**src/rtl/proc_fetch_seq_if.sv**
```systemverilog
// -----------------------------------------------------------------------------
// proc_fetch_seq_if
//   Bus bundle between the instruction sequencer, its synchronous program ROM
//   and the 9-bit processor core.
//
//   mem_addr   ROM address (sequencer -> ROM)
//   mem_rdata  ROM data, valid one cycle after mem_addr (ROM -> sequencer)
//   proc_din   processor DIN (sequencer -> processor)
//   proc_run   processor Run, one-cycle pulse (sequencer -> processor)
//   proc_done  processor Done (processor -> sequencer)
//
//   master: the sequencer side.  slave: the ROM/processor side.
// -----------------------------------------------------------------------------
interface proc_fetch_seq_if #(
    parameter int ADDR_W = 5,
    parameter int DATA_W = 9
) ();
    logic [ADDR_W-1:0] mem_addr;
    logic [DATA_W-1:0] mem_rdata;
    logic [DATA_W-1:0] proc_din;
    logic              proc_run;
    logic              proc_done;

    modport master (
        output mem_addr, proc_din, proc_run,
        input  mem_rdata, proc_done
    );

    modport slave (
        input  mem_addr, proc_din, proc_run,
        output mem_rdata, proc_done
    );
endinterface

```
**src/rtl/proc_fetch_seq.sv**
```systemverilog
// -----------------------------------------------------------------------------
// proc_fetch_seq
//   Instruction sequencer for the 9-bit mv/mvi/add/sub processor. Fetches a
//   word from the program ROM, issues it on proc_din with a one-cycle proc_run
//   pulse, supplies the mvi immediate while the core executes, waits for
//   proc_done and advances the PC. Supports free-run, single-step, HALT opcodes
//   (1xx) and a watchdog on proc_done.
//
//   Clock        rising-edge clock
//   Resetn       synchronous active-low reset
//   start        begin execution at start_addr (accepted in IDLE/HALT/ERR)
//   step         1 = return to IDLE after each retired instruction
//   start_addr   PC loaded on an accepted start
//   bus          ROM + processor signals (master side)
//   busy         1 in any state except IDLE/HALT/ERR
//   halted       1 in HALT
//   err          1 in ERR (watchdog expired)
//   pc           address of the current instruction
//   instr_count  retired instructions, wraps modulo 2**16
// -----------------------------------------------------------------------------
module proc_fetch_seq #(
    parameter int ADDR_W  = 5,
    parameter int DATA_W  = 9,
    parameter int TIMEOUT = 15
) (
    input  logic              Clock,
    input  logic              Resetn,
    input  logic              start,
    input  logic              step,
    input  logic [ADDR_W-1:0] start_addr,
    proc_fetch_seq_if.master  bus,
    output logic              busy,
    output logic              halted,
    output logic              err,
    output logic [ADDR_W-1:0] pc,
    output logic [15:0]       instr_count
);

    localparam int WDOG_W = $clog2(TIMEOUT + 1);

    typedef enum logic [2:0] {
        S_IDLE, S_FETCH, S_DECODE, S_IMM, S_ISSUE, S_WAIT, S_HALT, S_ERR
    } state_t;

    state_t            state, state_next;
    logic [ADDR_W-1:0] pc_next, mem_addr_q, mem_addr_next, pc_adv;
    logic [DATA_W-1:0] instr, instr_next, imm, imm_next, din_q;
    logic [WDOG_W-1:0] wdog, wdog_next;
    logic [15:0]       count_next;
    logic [2:0]        rdata_op;
    logic              is_mvi;

    assign rdata_op     = bus.mem_rdata[DATA_W-1 -: 3];
    assign is_mvi       = (instr[DATA_W-1 -: 3] == 3'b001);
    assign pc_adv       = pc + (is_mvi ? ADDR_W'(2) : ADDR_W'(1));
    assign bus.mem_addr = mem_addr_q;

    // Next-state and datapath update.
    always_comb begin
        // NOTE: every signal gets a default before the case, so no path can
        // leave one unassigned and infer a latch.
        state_next    = state;
        pc_next       = pc;
        mem_addr_next = mem_addr_q;
        instr_next    = instr;
        imm_next      = imm;
        wdog_next     = wdog;
        count_next    = instr_count;

        unique case (state)
            S_IDLE, S_HALT, S_ERR: begin
                if (start) begin
                    pc_next       = start_addr;
                    mem_addr_next = start_addr;
                    state_next    = S_FETCH;
                end
            end
            S_FETCH:  state_next = S_DECODE;
            S_DECODE: begin
                instr_next = bus.mem_rdata;
                if (rdata_op[2]) begin
                    state_next = S_HALT;
                end else if (rdata_op == 3'b001) begin
                    mem_addr_next = pc + ADDR_W'(1);
                    state_next    = S_IMM;
                end else begin
                    state_next = S_ISSUE;
                end
            end
            S_IMM: state_next = S_ISSUE;
            S_ISSUE: begin
                // The immediate address goes out at the end of DECODE, so with
                // one cycle of ROM latency its data is on mem_rdata during ISSUE;
                // it is first needed on proc_din in WAIT.
                if (is_mvi) imm_next = bus.mem_rdata;
                wdog_next  = '0;
                state_next = S_WAIT;
            end
            S_WAIT: begin
                if (bus.proc_done) begin
                    pc_next       = pc_adv;
                    mem_addr_next = pc_adv;
                    count_next    = instr_count + 16'd1;
                    state_next    = step ? S_IDLE : S_FETCH;
                end else if (wdog == WDOG_W'(TIMEOUT - 1)) begin
                    state_next = S_ERR;
                end else begin
                    wdog_next = wdog + WDOG_W'(1);
                end
            end
            default: state_next = S_IDLE;
        endcase
    end

    // Outputs decoded from state; proc_din falls back to its last driven value.
    always_comb begin
        bus.proc_run = (state == S_ISSUE);
        unique case (state)
            S_ISSUE: bus.proc_din = instr;
            S_WAIT:  bus.proc_din = is_mvi ? imm : instr;
            default: bus.proc_din = din_q;
        endcase
        busy   = !(state inside {S_IDLE, S_HALT, S_ERR});
        halted = (state == S_HALT);
        err    = (state == S_ERR);
    end

    // NOTE: Resetn is tested inside the clocked block and is not in the
    // sensitivity list, so reset takes effect only at a rising edge.
    always_ff @(posedge Clock) begin
        if (!Resetn) begin
            state <= S_IDLE;
        end else begin
            state <= state_next;
        end
    end

    always_ff @(posedge Clock) begin
        // NOTE: non-blocking assignments make every register here sample the
        // pre-edge values, independent of statement order.
        if (!Resetn) begin
            pc          <= '0;
            mem_addr_q  <= '0;
            instr       <= '0;
            imm         <= '0;
            wdog        <= '0;
            instr_count <= '0;
            din_q       <= '0;
        end else begin
            pc          <= pc_next;
            mem_addr_q  <= mem_addr_next;
            instr       <= instr_next;
            imm         <= imm_next;
            wdog        <= wdog_next;
            instr_count <= count_next;
            din_q       <= bus.proc_din;
        end
    end

endmodule
```
**src/flat_wrapper.sv**
```systemverilog
// flat-port wrapper written by rule: the top's interface ports become plain ports
module proc_fetch_seq_flat 
#(
    parameter int ADDR_W  = 5,
    parameter int DATA_W  = 9,
    parameter int TIMEOUT = 15
)
  (Clock, Resetn, start, step, start_addr, busy, halted, err, pc, instr_count, bus_mem_addr, bus_proc_din, bus_proc_run, bus_mem_rdata, bus_proc_done);
  proc_fetch_seq_if #(.ADDR_W(ADDR_W), .DATA_W(DATA_W)) bus_i ();
  input  logic Clock;
  input  logic Resetn;
  input  logic start;
  input  logic step;
  input  logic [ADDR_W-1:0] start_addr;
  output logic busy;
  output logic halted;
  output logic err;
  output logic [ADDR_W-1:0] pc;
  output logic [15:0] instr_count;
  output wire logic [$bits(bus_i.mem_addr)-1:0] bus_mem_addr;
  output wire logic [$bits(bus_i.proc_din)-1:0] bus_proc_din;
  output wire logic [$bits(bus_i.proc_run)-1:0] bus_proc_run;
  input wire logic [$bits(bus_i.mem_rdata)-1:0] bus_mem_rdata;
  input wire logic [$bits(bus_i.proc_done)-1:0] bus_proc_done;
  assign bus_mem_addr = bus_i.mem_addr;
  assign bus_proc_din = bus_i.proc_din;
  assign bus_proc_run = bus_i.proc_run;
  assign bus_i.mem_rdata = bus_mem_rdata;
  assign bus_i.proc_done = bus_proc_done;
  proc_fetch_seq #(.ADDR_W(ADDR_W), .DATA_W(DATA_W), .TIMEOUT(TIMEOUT)) u_core (.Clock(Clock), .Resetn(Resetn), .start(start), .step(step), .start_addr(start_addr), .bus(bus_i), .busy(busy), .halted(halted), .err(err), .pc(pc), .instr_count(instr_count));
endmodule
```
**config.mk**
```make
export PLATFORM = asap7
export DESIGN_NAME = proc_fetch_seq_flat
export DESIGN_NICKNAME = d
export VERILOG_FILES = /design/src/rtl/proc_fetch_seq_if.sv /design/src/rtl/proc_fetch_seq.sv /design/src/flat_wrapper.sv
export SDC_FILE = /design/constraint.sdc
export NUM_CORES = 1
export LEC_CHECK = 0
export BUFFER_PORTS_ARGS = -buffer_cell BUFx3_ASAP7_75t_R
export CELL_PAD_IN_SITES_DETAIL_PLACEMENT = 0
export CELL_PAD_IN_SITES_GLOBAL_PLACEMENT = 2
export CORE_ASPECT_RATIO = 0.75
export CORE_MARGIN = 2
export CORE_UTILIZATION = 40
export CORNER = TC
export CTS_BUF_LIST = BUFx16f_ASAP7_75t_R
export DETAILED_ROUTE_END_ITERATION = 10
export GPL_TIMING_DRIVEN = 0
export HOLD_SLACK_MARGIN = 6.0
export PLACE_DENSITY = 0.95
export SYNTH_ARGS = -nofsm -noshare
export SYNTH_HDL_FRONTEND = slang
export SYNTH_SLANG_ARGS = --single-unit
```
**constraint.sdc**
```tcl
# times in ps, capacitances in fF
create_clock -name Clock -period 724 [get_ports Clock]
set_input_delay 144.8 -clock Clock [delete_from_list [all_inputs] [get_ports Clock]]
set_output_delay 144.8 -clock Clock [all_outputs]
set_load 2 [all_outputs]
```
==> results.toml, run 1 <==
[placement]
gp_congestion = 0.5679
io_buffers = 56
dp_slack_ps = 309.4
hpwlAfterDp_um = 842.8

[synthesis]
yosysTopAreaCell = "DFFHQNx1"
synthTopCellsByArea = "DFFHQNx1 (37%), NAND2x1 (6.9%), OA211x2 (6.7%)"
synthTopCellsByCount = "DFFHQNx1 (60), INVx1 (45), NAND2x1 (37)"
ys_types = 37
syn_avg_cell_area_um2 = 0.1271
ys_warn_count = 1
synthFlopType = "DFFHQNx1"
synth_most_common_cell = "DFFHQNx1"
yosysSeqAreaShare = 0.3741
ys_async_sr_fraction = 0
synthCells = 368
ys_seq_elements = 60
yosysTopAreaCellShare = 0.3741
syn-num-nets = 387
syn_area_um2 = 46.77

[global_route]
grt_max_degree = 11
grt_usage = 0.06232
grt.overflow.total = 0
grt_pass1_vias = 3337
grt_pass1_wl_um = 1744

[final_layout]
fin_nets = 454
fillCellCount = 599
register_area_um2 = 17.50
area_growth_pct = 21.76
final_layout_size_suffix_gt1_frac = 0.3964
antennaDiodeCount = 0
multiInputGateArea_um2 = 25.30

[route]
num_vias = 3692
drt_first_iter_violations = 92
dr_wl_m4_um = 119
dr.pass1.iters = 4
wl_per_cell_um = 2.195
drc = 0
routed_wl_um = 1113
routedLengthm2_um = 462
antenna_left = 0
wl_m3_um = 490
via_per_inst = 7.282

[job]
max_cap_viol_count = 0

[clocking]
htree_levels = 3
cts_buffers = 9
postCtsHoldBufs = 0
clk_latency_ps = 49
cts_tree = "built"
cts_root_buffer = "BUFx16f"
max-clock-path-buffers = 2
path_clk_slew_ps = 11
numClockSinks = 60
postCtsSetupBuffers = 0
cts_resized = 0

[power_and_ir_drop]
p_int_uw = 267.7
power_switching_uw = 126.7
combPwrFrac = 0.329
p_sw_frac = 0.3212
seq_power_share = 0.331
total_leakage_power_uw = 0.05672
ir_drop_uv = 2209
clock_power_share = 0.340
power.density_nw_per_um2 = 6927

[timing]
fin_crit_ps = 470.3
period_share = 0.6496
setup_slack_ps = 253.7
relSlewSlack = 0.7836
setup_viol = 0
fin_skew_ps = 4.902
tightest_slew_ps = 69.26
slew_violations = 0
finalHoldViolCount = 0
rsz0062_at_grt = "no"
tns_ps = 0
fmax_ghz = 2.126

[floorplan]
die_w_um = 16.49
die-area_um2 = 220.3
start_util = 0.4102
coreArea_um2 = 114.0
ioPinCount = 58
die_y_um = 13.37
rows = 34

[critical_path]
cp_max_fo = 10
critPathKind = "flip-flop to output port"
end_kind = "output port"
required_ps = 579
crit_path_start_kind = "flip-flop"
crit_arrival_ps = 325

[run_status]
status = "completed"

[min_path]
hp-class = "flip-flop to flip-flop"
==> final timing paths <==
path	from	endpoint	slack (ps)	cells past startpoint
hold reg to reg	u_core.bus.mem_addr[2]$_SDFFE_PN0P_	u_core.bus.mem_addr[2]$_SDFFE_PN0P_	63	1
setup / recovery	u_core.state[0]$_SDFFE_PN0P_	bus_proc_din[1]	254	7
hold / removal	u_core.bus.mem_addr[2]$_SDFFE_PN0P_	u_core.bus.mem_addr[2]$_SDFFE_PN0P_	63	1
setup reg to reg	u_core.state[1]$_SDFFE_PN0P_	u_core.imm[7]$_SDFFE_PN0P_	418	7
==> layout by cell type, fill, tap and decap left out, drive strengths merged, types with 7 or more instances in the layout <==
| master | n |
|---|---|
| BUF | 87 |
| OA211 | 27 |
| OAI21 | 9 |
| XNOR2 | 8 |
| AND2 | 17 |
| OR3 | 21 |
| AND3 | 15 |
| AO21 | 25 |
| NAND2 | 37 |
| AOI21 | 7 |
| NOR2 | 12 |
| INV | 55 |
| DFFHQN | 60 |
==> power by group through the flow <==
| stage | combinational, µW | sequential (µW) | clock [µW] |
|---|---|---|---|
| finish | 130 | 131 | 134 |
| global route | 136 | 131 | 139 |
| CTS | 130 | 130 | 135 |
| detailed placement | 130 | 133 | 0 |
| global placement | 129 | 133 | 0 |
| floorplan | 99.9 | 131 | 0 |
==> sequential cells by signal, summed over array words and instances (netlist names) <==
name / cells
u_core.wdog: 4
u_core.imm: 9
u_core.instr_count: 16
u_core.state: 3
u_core.pc: 5
u_core.instr: 9
u_core.bus.mem_addr: 5
u_core.din_q: 9
==> critical path, stage by stage, from the launching register on <==
cell	delay, ps
DFFHQNx1	64
INVx2	32
AND3x1	35
BUFx2	37
AOI22x1	33
OA222x2	43
INVx1	10
BUFx3	19
==> through the flow <==
step	total power, µW	utilization	hold slack (ps)	cell area, µm²	cells
finish	394.5	0.4995	62.57	56.95	507
global route	406.2	0.4995	63.96	56.95	507
CTS	396.1	0.4995	63.18	56.95	507
detailed placement	262.2	0.4706	61.60	53.65	492
global placement	261.7	0.4706	62.62	53.65	492
floorplan	231.3	-	58.75	46.77	368
==> per-layer routing <==
metal | track usage | share of wire | vias to the layer above
M1 | - | - | 1430
M2 | 0.1487 | 0.42 | 1986
M3 | 0.1104 | 0.44 | 228
M4 | 0.02738 | 0.11 | 48
M5 | 0.01926 | 0.036 | 0
M6 | 0 | 0 | 0
M7 | 0 | 0 | -
==> cells by family after synthesis <==
kind of cell,count (synthesis),synth area share
AO/OA/AOI/OAI,100,0.2618
XOR/XNOR,8,0.02805
buffers and inverters,71,0.08510
flip-flops,60,0.3741
AND/OR/NAND/NOR,129,0.2509
==> area by class of cell <==
class | instances | share of cell area
buffer | 22 | 0.03098
inverter | 49 | 0.03891
multi-input combinational | 237 | 0.4442
sequential | 60 | 0.3072
clock inverter | 6 | 0.007168
clock buffer | 9 | 0.05069
tap | 68 | 0.03482
timing repair buffer | 56 | 0.08602
Power figures use the tool's default switching activity.
==> inputs of run 2 (changes only) <==
--- a/config.mk
+++ b/config.mk
@@ -10,13 +10,13 @@
 export CELL_PAD_IN_SITES_GLOBAL_PLACEMENT = 2
 export CORE_ASPECT_RATIO = 0.75
 export CORE_MARGIN = 2
-export CORE_UTILIZATION = 40
+export CORE_UTILIZATION = 37
 export CORNER = TC
 export CTS_BUF_LIST = BUFx16f_ASAP7_75t_R
 export DETAILED_ROUTE_END_ITERATION = 10
 export GPL_TIMING_DRIVEN = 0
 export HOLD_SLACK_MARGIN = 6.0
-export PLACE_DENSITY = 0.95
+export PLACE_DENSITY = 0.94
 export SYNTH_ARGS = -nofsm -noshare
 export SYNTH_HDL_FRONTEND = slang
 export SYNTH_SLANG_ARGS = --single-unit
==> constraint.sdc (replaced) <==
# times in ps, capacitances in fF
create_clock -name Clock -period 460 [get_ports Clock]
set_input_delay 92 -clock Clock [delete_from_list [all_inputs] [get_ports Clock]]
set_output_delay 92 -clock Clock [all_outputs]
set_load 2 [all_outputs]
==> run 2 against run 1 <==
Effect of this change:
- global-route usage down 0.34 points
- final cell count up 0.59%
- highest routed layer unchanged
- routed wire length up 1.6%
- via count up 1.7%
- largest cell class unchanged
- power up 65%
- utilization down 2.8 points
- worst hold slack better by 0.37 ps
- critical path type unchanged
- sequential cell count unchanged
- clock skew up 0.38 ps
==> results.toml, run 2 (synthesis gave the netlist of run 1 again) <==
[power_and_ir_drop]
power_switching_uw = 200.3
total_leakage_power_uw = 0.05754
combPwrFrac = 0.315
ir_drop_uv = 3086
p_int_uw = 449.0
p_sw_frac = 0.3084
clock_power_share = 0.369
seq_power_share = 0.317
power.density_nw_per_um2 = 11290

[floorplan]
die_y_um = 13.74
start_util = 0.3835
die-area_um2 = 233.3
coreArea_um2 = 122.0
die_w_um = 16.98
ioPinCount = 58
rows = 35

[timing]
fmax_ghz = 2.397
tns_ps = 0
slew_violations = 0
rsz0062_at_grt = "no"
setup_viol = 0
period_share = 0.9069
finalHoldViolCount = 0
tightest_slew_ps = 69.24
fin_crit_ps = 417.2
fin_skew_ps = 5.277
setup_slack_ps = 42.81
relSlewSlack = 0.7836

[final_layout]
fin_nets = 454
area_growth_pct = 22.94
largest_reg_flops = 16
fillCellCount = 625
most-common-layout-cells = "DFFHQNx1 (60), BUFx3 (59), INVx1 (47)"
final_layout_size_suffix_gt1_frac = 0.3932
antennaDiodeCount = 0
layout_commonest_cell = "DFFHQNx1"
top_register = "u_core.instr_count"

[clocking]
cts_resized = 0
numClockSinks = 60
cts_root_buffer = "BUFx16f"
cts_buffers = 9
htree_levels = 3
cts_tree = "built"
postCtsHoldBufs = 0
max-clock-path-buffers = 2
postCtsSetupBuffers = 0
clk_latency_ps = 48
path_clk_slew_ps = 10

[global_route]
grt_usage = 0.05890
grt_pass1_wl_um = 1758
grt_pass1_vias = 3327
grt_max_degree = 11
grt.overflow.total = 0

[route]
dr_wl_m4_um = 132
antenna_left = 0
drc = 0
num_vias = 3754
dr.pass1.iters = 4
routed_wl_um = 1131
wl_m3_um = 477
drt_first_iter_violations = 141
routedLengthm2_um = 477
wl_per_cell_um = 2.218
via_per_inst = 7.361

[critical_path]
required_ps = 368
end_kind = "output port"
startpoint = "u_core.state[0]$_SDFFE_PN0P_"
reg2reg_setup_slack_ps = 152
cp_max_fo = 10
reg2regPathDepth = 7
critPathKind = "flip-flop to output port"
timing.rr.end = "u_core.imm[7]$_SDFFE_PN0P_"
crit_path_start_kind = "flip-flop"
cp-endpoint = "bus_proc_din[2]"
r2r-start = "u_core.state[1]$_SDFFE_PN0P_"
crit_arrival_ps = 325

[placement]
io_buffers = 56
dp_slack_ps = 96.89
gp_congestion = 0.5719
hpwlAfterDp_um = 855.5

[min_path]
hp-class = "flip-flop to flip-flop"

[job]
max_cap_viol_count = 0

[run_status]
status = "completed"
run 2: cell types whose count changed in the layout (fill, tap and decap cells not counted):
cell	delta
BUFx16f	+2
INVx1	+2
INVx2	-1
INVx3	-1
INVx5	-1
run 2: worst min path at each step:
| stage | startpoint | to | slack, ps | depth (start not counted) |
|---|---|---|---|---|
| floorplan | u_core.bus.mem_addr[2]$_SDFFE_PN0P_ | u_core.bus.mem_addr[2]$_SDFFE_PN0P_ | 59 | 1 |
| global placement | u_core.instr_count[13]$_SDFFE_PN0P_ | u_core.instr_count[13]$_SDFFE_PN0P_ | 63 | 1 |
| detailed placement | u_core.bus.mem_addr[2]$_SDFFE_PN0P_ | u_core.bus.mem_addr[2]$_SDFFE_PN0P_ | 63 | 1 |
| CTS | u_core.bus.mem_addr[2]$_SDFFE_PN0P_ | u_core.bus.mem_addr[2]$_SDFFE_PN0P_ | 63 | 1 |
| global route | u_core.bus.mem_addr[3]$_SDFFE_PN0P_ | u_core.bus.mem_addr[3]$_SDFFE_PN0P_ | 66 | 1 |
| finish | u_core.bus.mem_addr[2]$_SDFFE_PN0P_ | u_core.bus.mem_addr[2]$_SDFFE_PN0P_ | 63 | 1 |
run 2: metal layers:
metal  part of all wire  track usage
M7                    0            0
M6                    0            0
M5                0.039      0.01921
M4                 0.12      0.02871
M3                 0.42      0.09636
M2                 0.42       0.1468
run 2: layout make-up:
cell class / count / area (µm²) / area share
buffer: 22 / 1.764 / 0.03068
clock buffer: 11 / 3.528 / 0.06136
clock inverter: 5 / 0.2624 / 0.004564
inverter: 49 / 2.216 / 0.03854
multi-input combinational: 237 / 25.30 / 0.4399
sequential: 60 / 17.50 / 0.3043
tap: 70 / 2.041 / 0.03550
timing repair buffer: 56 / 4.899 / 0.08519
run 2: per-stage QoR:
stage / utilization / cell area [µm²] / hold slack, ps / std cells / power [µW]
floorplan: - / 46.77 / 58.75 / 368 / 364.1
global placement: 0.4404 / 53.71 / 62.80 / 494 / 411.9
detailed placement: 0.4404 / 53.71 / 62.74 / 494 / 412.9
CTS: 0.4715 / 57.50 / 62.94 / 510 / 651.3
global route: 0.4715 / 57.50 / 66.00 / 510 / 667.3
finish: 0.4715 / 57.50 / 62.94 / 510 / 649.3
run 2: power groups by stage:
| stage | Clock (µW) | Combinational (µW) | Sequential, µW |
|---|---|---|---|
| after floorplan | 0 | 157 | 207 |
| after global placement | 0 | 203 | 209 |
| after detailed placement | 0 | 204 | 209 |
| after CTS | 241 | 205 | 205 |
| after global routing | 247 | 214 | 206 |
| final | 239 | 204 | 206 |
run 2: worst max-delay path, cell delays in order (launching register included):
cell	delay, ps
DFFHQNx1	64
INVx2	32
AND3x1	34
BUFx2	37
AOI22x1	33
OA222x2	45
INVx1	10
BUFx3	19
